**config.mk**
```make
export PLATFORM = ihp-sg13g2
export DESIGN_NAME = ok_snapshot_pager_flat
export DESIGN_NICKNAME = d
export VERILOG_FILES = /design/src/rtl/ok_snapshot_pager_if.sv /design/src/rtl/ok_snapshot_pager.sv /design/src/flat_wrapper.sv
export SDC_FILE = /design/constraint.sdc
export NUM_CORES = 1
export LEC_CHECK = 0
export ABC_AREA = 1
export BUFFER_PORTS_ARGS = -buffer_cell sg13g2_buf_2
export CAP_MARGIN = 25
export CORE_MARGIN = 20
export CORE_UTILIZATION = 45
export CTS_CLUSTER_SIZE = 5
export DETAILED_ROUTE_END_ITERATION = 16
export PLACE_DENSITY = 0.72
export SLEW_MARGIN = 10
export SYNTH_ARGS = -nofsm -noshare
export SYNTH_HDL_FRONTEND = slang
export SYNTH_SLANG_ARGS = --single-unit
```
**constraint.sdc**
```tcl
create_clock -name clock -period 1.65 [get_ports clock]
set_clock_uncertainty 0.05 [all_clocks]
set_input_delay 0.0825 -clock clock [delete_from_list [all_inputs] [get_ports clock]]
set_output_delay 0.0825 -clock clock [all_outputs]
set_load 0.05 [all_outputs]
```
**src/rtl/ok_snapshot_pager_if.sv**
```systemverilog
// Host-facing bundle of the snapshot pager: live channels in, wireIn control
// word in, paged wireOut data, status word and board LEDs out.
interface ok_snapshot_pager_if #(
  parameter int NUM_CH  = 16,
  parameter int NUM_OUT = 5
);
  logic [16*NUM_CH-1:0]  ch_data;
  logic [15:0]           ep_ctrl;
  logic [16*NUM_OUT-1:0] ep_out;
  logic [15:0]           ep_status;
  logic [7:0]            led;

  modport master (output ch_data, output ep_ctrl,
                  input  ep_out,  input  ep_status, input led);
  modport slave  (input  ch_data, input  ep_ctrl,
                  output ep_out,  output ep_status, output led);
endinterface

```
**src/rtl/ok_snapshot_pager.sv**
```systemverilog
// Snapshot-coherent paged status bridge: captures every channel on one edge,
// then loads one page of words into the wireOut bank under a req/ack handshake.
module ok_snapshot_pager #(
  parameter int NUM_CH  = 16,
  parameter int NUM_OUT = 5
) (
  input  logic               clock,
  input  logic               reset,
  ok_snapshot_pager_if.slave bus
);

  localparam int         NUM_PAGES   = (NUM_CH + NUM_OUT - 1) / NUM_OUT;
  localparam logic [4:0] NUM_PAGES_W = 5'(NUM_PAGES);
  localparam logic [3:0] LAST_WORD   = 4'(NUM_OUT - 1);
  localparam logic [8:0] NUM_OUT_W   = 9'(NUM_OUT);

  typedef enum logic [1:0] {
    S_IDLE,
    S_CAPTURE,
    S_LOAD,
    S_ACK
  } state_t;

  state_t      state, next_state;
  logic [15:0] snap     [NUM_CH];
  logic [15:0] out_bank [NUM_OUT];
  logic [7:0]  seq;
  logic [3:0]  page_q;
  logic        page_err;
  logic [3:0]  word_idx;

  logic        req;
  logic        load_only;
  logic        page_ok;
  logic [8:0]  rd_idx;
  logic [15:0] load_word;
  logic        ack;
  logic        busy;
  logic [15:0] status_w;

  assign req       = bus.ep_ctrl[0];
  assign load_only = bus.ep_ctrl[1];

  // NOTE: sequential state uses non-blocking (<=) so every register samples
  // pre-edge values regardless of process ordering.
  always_ff @(posedge clock) begin
    if (reset) state <= S_IDLE;
    else       state <= next_state;
  end

  // NOTE: next_state gets a default before the case so no path infers a latch.
  always_comb begin
    next_state = state;
    unique case (state)
      S_IDLE:    if (req) next_state = load_only ? S_LOAD : S_CAPTURE;
      S_CAPTURE: next_state = S_LOAD;
      S_LOAD:    if (word_idx == LAST_WORD) next_state = S_ACK;
      S_ACK:     if (!req) next_state = S_IDLE;
      default:   next_state = S_IDLE;
    endcase
  end

  // Out-of-range pages and indices past the last channel both read as zero.
  always_comb begin
    rd_idx    = 9'(page_q) * NUM_OUT_W + 9'(word_idx);
    page_ok   = {1'b0, page_q} < NUM_PAGES_W;
    load_word = '0;
    for (int k = 0; k < NUM_CH; k++) begin
      if (page_ok && rd_idx == 9'(k)) load_word = snap[k];
    end
  end

  // NOTE: the snapshot and output banks are register arrays, not RAM, and
  // must be cleared on reset because the host can re-page them in mode 1.
  always_ff @(posedge clock) begin
    if (reset) begin
      for (int k = 0; k < NUM_CH; k++)  snap[k]     <= '0;
      for (int j = 0; j < NUM_OUT; j++) out_bank[j] <= '0;
      seq      <= '0;
      page_q   <= '0;
      page_err <= 1'b0;
      word_idx <= '0;
    end else begin
      unique case (state)
        S_IDLE: begin
          word_idx <= '0;
          if (req) begin
            page_q   <= bus.ep_ctrl[11:8];
            page_err <= 1'b0;
          end
        end
        S_CAPTURE: begin
          for (int k = 0; k < NUM_CH; k++) snap[k] <= bus.ch_data[16*k +: 16];
          seq <= seq + 8'd1;
        end
        S_LOAD: begin
          for (int j = 0; j < NUM_OUT; j++) begin
            if (word_idx == 4'(j)) out_bank[j] <= load_word;
          end
          word_idx <= word_idx + 4'd1;
          if (!page_ok) page_err <= 1'b1;
        end
        default: ;
      endcase
    end
  end

  // Every output derives from registers only; no input reaches an output
  // combinationally.
  assign ack      = (state == S_ACK);
  assign busy     = (state == S_CAPTURE) || (state == S_LOAD);
  assign status_w = {seq, page_q, 1'b0, page_err, busy, ack};

  for (genvar j = 0; j < NUM_OUT; j++) begin : g_out
    assign bus.ep_out[16*j +: 16] = out_bank[j];
  end

  assign bus.ep_status = status_w;
  assign bus.led       = ~status_w[7:0];

endmodule

```
**src/flat_wrapper.sv**
```systemverilog
// flat-port wrapper written by rule: the top's interface ports become plain ports
module ok_snapshot_pager_flat 
#(
  parameter int NUM_CH  = 16,
  parameter int NUM_OUT = 5
)
  (clock, reset, bus_ch_data, bus_ep_ctrl, bus_ep_out, bus_ep_status, bus_led);
  ok_snapshot_pager_if #(.NUM_CH(NUM_CH), .NUM_OUT(NUM_OUT)) bus_i ();
  input  logic clock;
  input  logic reset;
  input wire logic [$bits(bus_i.ch_data)-1:0] bus_ch_data;
  input wire logic [$bits(bus_i.ep_ctrl)-1:0] bus_ep_ctrl;
  output wire logic [$bits(bus_i.ep_out)-1:0] bus_ep_out;
  output wire logic [$bits(bus_i.ep_status)-1:0] bus_ep_status;
  output wire logic [$bits(bus_i.led)-1:0] bus_led;
  assign bus_i.ch_data = bus_ch_data;
  assign bus_i.ep_ctrl = bus_ep_ctrl;
  assign bus_ep_out = bus_i.ep_out;
  assign bus_ep_status = bus_i.ep_status;
  assign bus_led = bus_i.led;
  ok_snapshot_pager #(.NUM_CH(NUM_CH), .NUM_OUT(NUM_OUT)) u_core (.clock(clock), .reset(reset), .bus(bus_i));
endmodule
```
==> results of run 1 <==
[cell families (layout without fill, tap and decap cells)]
family          Yosys count  count (layout)  synth area share
simple gates           1081            1081             0.317
buf+inv                 446            1385             0.131
flops                   355             355             0.480
compound gates          275             275            0.0690
xor+xnor                  7               7           0.00280
other cells               2             357          0.000400
[metal layers]
| metal | track usage | vias to the layer above | wire length [um] | part of all wire |
|---|---|---|---|---|
| Metal1 | - | 9370 | - | - |
| Metal2 | 0.305 | 8640 | 52500 | 0.50 |
| Metal3 | 0.204 | 719 | 46100 | 0.44 |
| Metal4 | 0.0106 | 12 | 5750 | 0.055 |
| Metal5 | 0 | - | 142 | 0.0014 |
[worst register-to-register path, stage delays in order, from the launching register on]
cell and delay (ns):
dfrbpq_2 0.24, xor2_1 0.17, inv_2 0.06, o21ai_1 0.13, nor2b_2 0.15, buf_1 0.08, nand3b_1 0.09, buf_1 0.08
nand3_1 0.15, buf_8 0.15, buf_16 0.09, buf_4 0.09, nor3_2 0.10, nor2_2 0.07, nand2_2 0.04, nor2_2 0.05
nand2_2 0.08, nand3_1 0.13, nand2_2 0.06
[per-stage QoR]
stage / hold WS [ns] / util
after global placement: 0.200 / 0.541
after detailed placement: 0.201 / 0.541
after floorplan: 0.132 / -
final: 0.0503 / 0.670
after global routing: 0.0376 / 0.670
after CTS: 0.00360 / 0.664
[how the worst max path moves through the flow]
stage	startpoint	endpoint	slack, ns	cells after the start
after global routing	u_core.page_q[1]$_SDFFE_PP0P_	u_core.out_bank[0][64]$_DFFE_PP_	-0.62	19
final	u_core.page_q[1]$_SDFFE_PP0P_	u_core.out_bank[0][42]$_DFFE_PP_	-0.52	18
after floorplan	u_core.page_q[1]$_SDFFE_PP0P_	u_core.out_bank[0][14]$_DFFE_PP_	-0.18	16
after global placement	u_core.page_q[1]$_SDFFE_PP0P_	u_core.out_bank[0][42]$_DFFE_PP_	-0.42	16
after detailed placement	u_core.page_q[1]$_SDFFE_PP0P_	u_core.out_bank[0][62]$_DFFE_PP_	-0.58	18
after CTS	u_core.page_q[1]$_SDFFE_PP0P_	u_core.out_bank[0][64]$_DFFE_PP_	-0.38	18
[cells in the mapped netlist, drive strengths merged]
cell	instances	area, um2
and2	2	18.1
xnor2	5	72.6
nor4	1	10.9
nand2	530	4460
nand4	5	54.4
a22oi	1	10.8
nor3	267	4190
nand3b	1	12.7
buf	150	3050
a21oi	11	99.8
nand3	91	826
dfrbpq	355	17400
nor2b	3	30.8
a221oi	1	14.5
tiehi	1	7.26
nand2b	1	9.07
inv	291	1620
nor2	180	1890
xor2	2	29.0
o21ai	262	2380
tielo	1	7.26
dlygate4sd2	5	72.6
[repair_timing]
action	in CTS	in global routing
setup endpoints to repair	80	82
pin swaps	78	74
setup buffers	36	28
hold endpoints to repair	270	0
resized for setup	62	41
hold buffers	263	0
[final cells by class]
| cell class | count | area (um2) |
|---|---|---|
| clock buffer | 103 | 4440 |
| inverter | 291 | 1620 |
| fill | 3549 | 26200 |
| sequential | 355 | 17400 |
| tie | 357 | 2590 |
| timing repair buffer | 991 | 13000 |
| multi-input combinational | 1363 | 14200 |
[registers in the layout, summed over array words and instances (netlist names)]
signal,count
u_core.out_bank,80
u_core.page_err,1
u_core.page_q,4
u_core.seq,8
u_core.snap,256
u_core.state,2
u_core.word_idx,4
[report_power, final]
group / internal [mW] / switching, mW
combinational: 1.95 / 2.04
sequential: 12.1 / 0.0708
clock: 8.55 / 3.39
total: 22.6 / 5.50
==> metrics, run 1 <==
Fin. Hold Viols=0; synthesis-stage register bit count=between 300 and 400; Syn Inst Count=2166; Hold EP=u_core.state[1]$_SDFFE_PP0P_; Skew-Pair Late Insertion Delay=0.33 ns; Hold Path Stages=4; endpoints failing setup=80; area delta synth->final=46.7%; Pre-antenna DRT Iters=5; Slew @ Worst Pin=roughly 0.22 ns; initial antenna violation count=0; clock root buffer=buf_16; CP Buf/Inv Count=6; final WL=~100000 um; Post-Place Setup Slack=-0.576 ns; drt wl/cell=30.2 um; Die Wd=324 um; Crit. End Element=flop; share of layout cells above drive strength 1=0.353; worst min path class=in -> reg; Power Dens Cells=528 nW/um2; most common cell after layout, fill and taps aside=buf_2; fin crit period=2.17 ns; Worst-path clk slew=around 0.020 ns; Worst Min Path Start=bus_ep_ctrl[1]; DRT iter0 DRCs=1184; Most Frequent Cell on Critical Path=nand2_2; DIE AREA=between 100000 and 150000 um2; failing checks=max-fanout violations, negative setup slack; pins over their slew limit=0; Placed Cells=3042; total gr overflow=0; # diodes=0; Port Buffer Count=~370; r2r endpoint=u_core.out_bank[0][42]$_DFFE_PP_; cell family with most CP delay=simple AND/OR/NAND/NOR gates; maximum VDD drop=10.6 mV; slowest CP cell=dfrbpq_2; Static Leak=2170 nW; setup_tns=-35.93 ns; DP Area=between 40000 and 50000 um2; DP Wirelength=75700 um; Die H=324 um; most frequent cells in the layout=buf_2 (405), nand2_1 (357), tiehi (356); I/O pin count=378; synth warn=1; vias per cell=5.42; R2R cell count=18; Tapcells=0; min setup slack post-route=-0.518 ns; crit-path cells=xor2_1, inv_2, o21ai_1, nor2b_2, buf_1, nand3b_1, buf_1, nand3_1, buf_8, buf_16, buf_4, nor3_2, nor2_2, nand2_2, nor2_2, nand2_2, nand3_1, nand2_2; row cnt=74; reg2reg setup slack=-0.52 ns; CTS Buf Count=between 80 and 90; CTS tree=built; gr usage total=0.127; GPL Wtd Cong=approximately 0.6; post-synthesis sequential area ratio=0.480; first-pass GRT wire length=150000 um; unrepaired setup endpoints after global routing=yes; arrival time of the worst setup path=2.32 ns; Max-cap violations=0; max-fanout violation count=1; DRC=0; fin nets=3721; Core ar.=79400 um2; largest net degree at the start of global routing=17; number of routed nets with antenna violations=0; total power=approximately 28 mW; CP Class=reg -> reg; maximum fanout along the worst path=8; clk sinks=355; max incr delay on CP=0.24 ns; vias in the first global route=19300; Relative slew margins=0.910; synth unique cells=33; Final Instance Area=53200 um2; Max Freq=461 MHz; fin crit share=1.31; Non-Filler Instances=3460; WP data required=about 1.8 ns; CTS Buffer Depth=3; status=finished with violations; routed via count=~19000; FF-to-FF Start=u_core.page_q[1]$_SDFFE_PP0P_; CP Launch Type=flop; Initial Utilization=0.457; area of the mapped netlist=36300 um2; H-tree levels=4; Avg Inst Size Synth=16.7 um2
No activity file was read; power rests on OpenSTA's default activity.
==> run 2, diff against run 1 <==
REMOVE_ABC_BUFFERS = 1   (was unset)
==> run 2 against run 1 <==
  * Routed wire length is 6.0% lower
  * The flow still finishes with violations (max-fanout violations, negative setup slack)
  * Highest routed layer unchanged
  * Non-clock buffer count is 10 lower
  * Critical path type unchanged
  * Worst hold slack better by 0.0056 ns
  * Critical path depth is 1 lower
  * Sequential power hardly changed
  * Global-route usage is 0.64 points lower
  * Sequential cell count stayed put
  * Register-to-register slack better by 0.07 ns
  * Die area stayed put
  * Total power is 1.5% lower
  * Via count is 1.3% lower
==> metrics, run 2 (synthesis gave the netlist of run 1 again) <==
r2r endpoint=u_core.out_bank[0][24]$_DFFE_PP_; DRT Metal2 WL=51500 um; Max-cap violations=0; clock root buffer=buf_16; drt wl/cell=between 20 and 30 um; fin crit period=2.09 ns; routed length on Metal4=5990 um; CP Launch Type=flop; Crit. End Element=flop; DRC=0; slowest CP cell=dfrbpq_2; Max Freq=478 MHz; Final Instance Area=52400 um2; Post-Route Utilization=0.660; Worst-path clk slew=about 0.020 ns; Hold EP=u_core.state[1]$_SDFFE_PP0P_; maximum fanout along the worst path=7; area delta synth->final=44.4%; Metal3 usage in global routing=0.181; Static Leak=2200 nW; share of layout cells above drive strength 1=0.359; # diodes=0; Port Buffer Count=365; R2R cell count=17; Metal2 Use GR=0.306; status=finished with violations; fin nets=3711; DRT iter0 DRCs=1232; clock share of power=0.429; pins over their slew limit=0; initial antenna violation count=0; Psw=5.41 mW; FF-to-FF Start=u_core.page_q[1]$_SDFFE_PP0P_; arrival time of the worst setup path=about 2.3 ns; max reg flops=256; sequential share of power=0.440; min setup slack post-route=-0.444 ns; sw frac=0.195; Fin. Hold Viols=0; DP Area=42600 um2; DIE AREA=105000 um2; CP Class=reg -> reg; most frequent cells in the layout=buf_2 (425), nand2_1 (359), tiehi (356); Core ar.=79400 um2; CTS Buffer Depth=3; internal power=between 20 and 25 mW; Power Dens Cells=between 500 and 600 nW/um2; crit-path cells=xor2_1, inv_2, o21ai_1, nor2b_2, nand3_1, buf_2, nand4_1, buf_2, buf_16, buf_2, nor3_2, nor2_2, nand2_2, nor2_2, nand2_2, nand3_1, nand2_2; failing checks=max-fanout violations, negative setup slack; DP Wirelength=between 70000 and 80000 um; vias per cell=5.37; Skew-Pair Late Insertion Delay=0.32 ns; largest register by flop count=u_core.snap; worst hold slack=0.0559 ns; Slew @ Worst Pin=0.301 ns; row cnt=74; Routed Metal3 length=40800 um; Die Wd=324 um; final WL=98300 um; fin crit share=1.27; Hold Path Stages=4; routed via count=18500; gr usage total=0.121; unrepaired setup endpoints after global routing=yes; most common cell after layout, fill and taps aside=buf_2; largest net degree at the start of global routing=17; vias in the first global route=19100; Largest regs=u_core.snap: 256 flops, u_core.out_bank: 80 flops, u_core.seq: 8 flops; CTS tree=built; Comb power frac=0.131; H-tree levels=4; CTS Buf Count=88; endpoints failing setup=80; Initial Utilization=0.457; I/O pin count=378; maximum VDD drop=9.59 mV; number of routed nets with antenna violations=0; grt peak-use layer=Metal2; Tapcells=0; max incr delay on CP=between 0.2 and 0.25 ns; first-pass GRT wire length=145000 um; Pre-antenna DRT Iters=5; Die H=around 320 um; total gr overflow=0; setup_tns=-32.20 ns; worst min path class=in -> reg; Worst Min Path Start=bus_ep_ctrl[1]; WP data required=around 1.8 ns; clk sinks=355; worst setup path start=u_core.page_q[1]$_SDFFE_PP0P_; GPL Wtd Cong=0.551; Metal4 usage in global routing=0.00921; Post-Place Setup Slack=-0.493 ns; max-fanout violation count=1; reg2reg setup slack=-0.44 ns; Relative slew margins=0.880
[run 2: changes by cell type in the layout (fill, tap and decap cells not counted), moves of 2 or more]
cell / previous run / this run
buf_2: 405 / 425
nor3_1: 19 / 16
nand2_2: 173 / 171
buf_1: 209 / 180
nor3_2: 248 / 251
buf_4: 19 / 36
nand2_1: 357 / 359
buf_8: 61 / 58
inv_2: 8 / 10
buf_16: 137 / 115
[run 2: layout make-up]
class                   instances  area, um2
repair buffers                981      12200
tie cells                     357       2590
fillers                      3610      27000
multi-input cells            1363      14200
flip-flops and latches        355      17400
inverters                     291       1620
clock buffers                  97       4400
[run 2: worst max-delay path by stage]
stage,end,cells past startpoint,slack [ns]
final,u_core.out_bank[0][24]$_DFFE_PP_,17,-0.44
after global routing,u_core.out_bank[0][14]$_DFFE_PP_,22,-0.59
after CTS,u_core.out_bank[0][24]$_DFFE_PP_,17,-0.41
after detailed placement,u_core.out_bank[0][43]$_DFFE_PP_,17,-0.49
after global placement,u_core.out_bank[0][75]$_DFFE_PP_,20,-0.38
after floorplan,u_core.snap[0][0]$_SDFFCE_PN0P_,6,-3.93
[run 2: critical path: cells and delay by family (launching register included)]
| family | cells | cell delay [ns] |
|---|---|---|
| buffers and inverters | 5 | 0.50 |
| AOI/OAI and AO/OA | 1 | 0.13 |
| and+or+nand+nor | 10 | 0.92 |
| xor gates and xnor gates | 1 | 0.17 |
| DFF | 1 | 0.21 |
[run 2: timing repair]
item                                    CTS  global route
resized for setup                        57            31
hold buffers                            264             0
endpoints found under the hold margin   264             0
pin swaps                                40            52
setup buffers                            34            16
endpoints found under the setup margin   80            83
[run 2: per-layer routing]
layer   up-vias  share of wire
Metal1     9328              -
Metal2     8445           0.52
Metal3      721           0.41
Metal4        4          0.061
Metal5        -        0.00030
[run 2: metrics by stage]
step,power [mW],cells
after floorplan,13.5,2366
after global placement,15.0,3036
after detailed placement,15.0,3040
after CTS,27.5,3433
after global routing,28.3,3444
final,27.7,3444
[run 2: power by group through the flow]
stage                     Sequential, mW  Clock (mW)  Combinational [mW]
final                               12.2        11.9                3.64
after global routing                12.2        12.3                3.88
after CTS                           12.2        11.9                3.43
after detailed placement            12.2           0                2.77
after global placement              12.2           0                2.71
after floorplan                     12.3           0                1.21
==> run 3, diff against run 2 <==
CORE_MARGIN = 25   (was 20)
==> run 3 against run 2 <==
  * Sequential share of layout area fell by 0.26 points
  * Final area rose by 0.83%
  * The flow still finishes with violations (max-fanout violations, negative setup slack)
  * Global-route usage fell by 0.78 points
  * Setup slack got worse by 0.053 ns
  * Total power rose by 1.1%
  * Critical path depth rose by 5
  * Routed wire length rose by 0.74%
  * Largest cell class unchanged
  * Sequential power barely moved
  * First-iteration DRC count fell by 10%
  * Critical path type unchanged
==> metrics, run 3 (synthesis gave the netlist of run 1 again) <==
status=finished with violations; failing checks=max-fanout violations, negative setup slack; Routed Metal3 length=a little over 40000 um; Non-Filler Instances=3456; Tapcells=0; I/O pin count=378; fillcell total=about 3500; most common cell after layout, fill and taps aside=buf_2; clk sinks=355; max reg flops=256; Psw=~5.4 mW; # diodes=0; DIE AREA=111000 um2; largest register by flop count=u_core.snap; fin crit period=2.15 ns; final WL=roughly 99000 um; first-pass GRT wire length=~140000 um; H-tree levels=4; GPL Wtd Cong=0.577; DR top layer=Metal5; sw frac=0.193; Die Wd=334 um; vias per cell=between 5 and 6; Skew-Pair Late Insertion Delay=0.32 ns; share of layout cells above drive strength 1=0.356; Comb power frac=0.143; CTS tree=built; DRC=0; Static Leak=around 2200 nW; CP Launch Type=flop; Post-Route Utilization=0.667; sequential share of power=0.435; DRT iter0 DRCs=1103; DRT Metal2 WL=52300 um; Pre-antenna DRT Iters=7; area delta synth->final=45.6%; clock root buffer=buf_16; row cnt=74; fin nets=3723; Slew @ Worst Pin=0.254 ns; maximum fanout along the worst path=7; CTS Buf Count=88; total gr overflow=0; largest net degree at the start of global routing=17; internal power=22.6 mW; endpoints failing setup=80; Power Dens Cells=530 nW/um2; max-fanout violation count=1; CTS Buffer Depth=3; min setup slack post-route=-0.497 ns; worst min path class=reg -> reg; WP data required=1.80 ns; drt wl/cell=between 20 and 30 um; Crit. End Element=flop; Initial Utilization=0.458; Die H=334 um; Worst-path clk slew=0.02 ns; DP Wirelength=71400 um; number of routed nets with antenna violations=0; Port Buffer Count=365; vias in the first global route=18900; Relative slew margins=0.899; routed length on Metal4=5310 um; Fin. Hold Viols=0; gr usage total=0.113; clock share of power=0.423; fin crit share=1.30; Max-cap violations=0; most frequent cells in the layout=buf_2 (404), nand2_1 (359), tiehi (356); Largest regs=u_core.snap: 256 flops, u_core.out_bank: 80 flops, u_core.seq: 8 flops; Placed Cells=around 3000; arrival time of the worst setup path=2.30 ns; routed via count=18500; Max Freq=466 MHz; maximum VDD drop=about 10 mV; initial antenna violation count=0; unrepaired setup endpoints after global routing=yes; CP Class=reg -> reg; pins over their slew limit=0; Core ar.=just under 80000 um2
==> run 3: cell count changes in the layout (fill, tap and decap cells not counted), moves of 5 or more <==
cell,change
buf_1,+18
buf_16,+8
buf_2,-21
buf_8,+5
==> run 3: per-layer routing <==
metal / vias to the layer above / track usage
Metal2: 8520 / 0.285
Metal4: 4 / 0.00873
Metal3: 636 / 0.171
Metal1: 9362 / -
Metal5: - / 0
==> run 3: repair_timing <==
item | 4_1_cts | 5_1_grt
resized for setup | 45 | 50
setup buffers | 35 | 25
pin swaps | 35 | 54
hold buffers | 264 | 0
endpoints found under the hold margin | 264 | 0
setup endpoints to repair | 80 | 84
==> run 3: area by class of cell <==
type | count | area [um2] | area share
tie cells | 357 | 2590 | 0.0491
multi-input cells | 1363 | 14200 | 0.268
repair buffers | 993 | 12600 | 0.239
clock buffers | 97 | 4400 | 0.0833
flip-flops and latches | 355 | 17400 | 0.330
inverters | 291 | 1620 | 0.0307
==> run 3: stage by stage <==
step | hold WS (ns) | instance area, um2 | worst slack (ns) | total power [mW] | TNS (ns)
after CTS | 0.198 | 52100 | -0.385 | 27.6 | -27.44
after detailed placement | 0.202 | 42700 | -0.475 | 15.2 | -33.17
after global routing | 0.212 | 52800 | -0.671 | 28.7 | -49.59
after floorplan | 0.0852 | 35700 | -3.93 | 13.5 | -1251.66
after global placement | 0.199 | 42700 | -0.439 | 15.1 | -30.79
final | 0.246 | 52800 | -0.497 | 28.0 | -35.97
==> run 3: final timing paths <==
kind	startpoint	end	slack [ns]	cells after the start
worst min register to register	u_core.out_bank[0][35]$_DFFE_PP_	u_core.out_bank[0][35]$_DFFE_PP_	0.25	2
worst min-delay path	u_core.out_bank[0][35]$_DFFE_PP_	u_core.out_bank[0][35]$_DFFE_PP_	0.25	2
worst max register to register	u_core.page_q[1]$_SDFFE_PP0P_	u_core.out_bank[0][39]$_DFFE_PP_	-0.50	22
worst max-delay path	u_core.page_q[1]$_SDFFE_PP0P_	u_core.out_bank[0][39]$_DFFE_PP_	-0.50	22
==> run 3: critical path: stages, from the launching register on <==
cell and delay [ns]:
dfrbpq_2 0.19, buf_8 0.08, inv_8 0.02, nand2_2 0.06
nand3_1 0.06, nand3_1 0.17, nand3_1 0.12, buf_2 0.11
inv_2 0.03, nor2_2 0.08, buf_1 0.09, nand4_1 0.13
buf_1 0.11, buf_4 0.09, buf_4 0.10, buf_4 0.08
nor3_2 0.07, nor2_2 0.05, nand2_2 0.04, nor2_2 0.03
nand2_2 0.08, nand3_1 0.14, nand2_2 0.04
==> run 3: power by group through the flow <==
stage	Combinational, mW	Sequential (mW)	Clock, mW
after floorplan	1.21	12.3	0
after global placement	2.86	12.2	0
after detailed placement	2.91	12.2	0
after CTS	3.60	12.2	11.9
after global routing	4.25	12.2	12.2
final	3.99	12.2	11.8
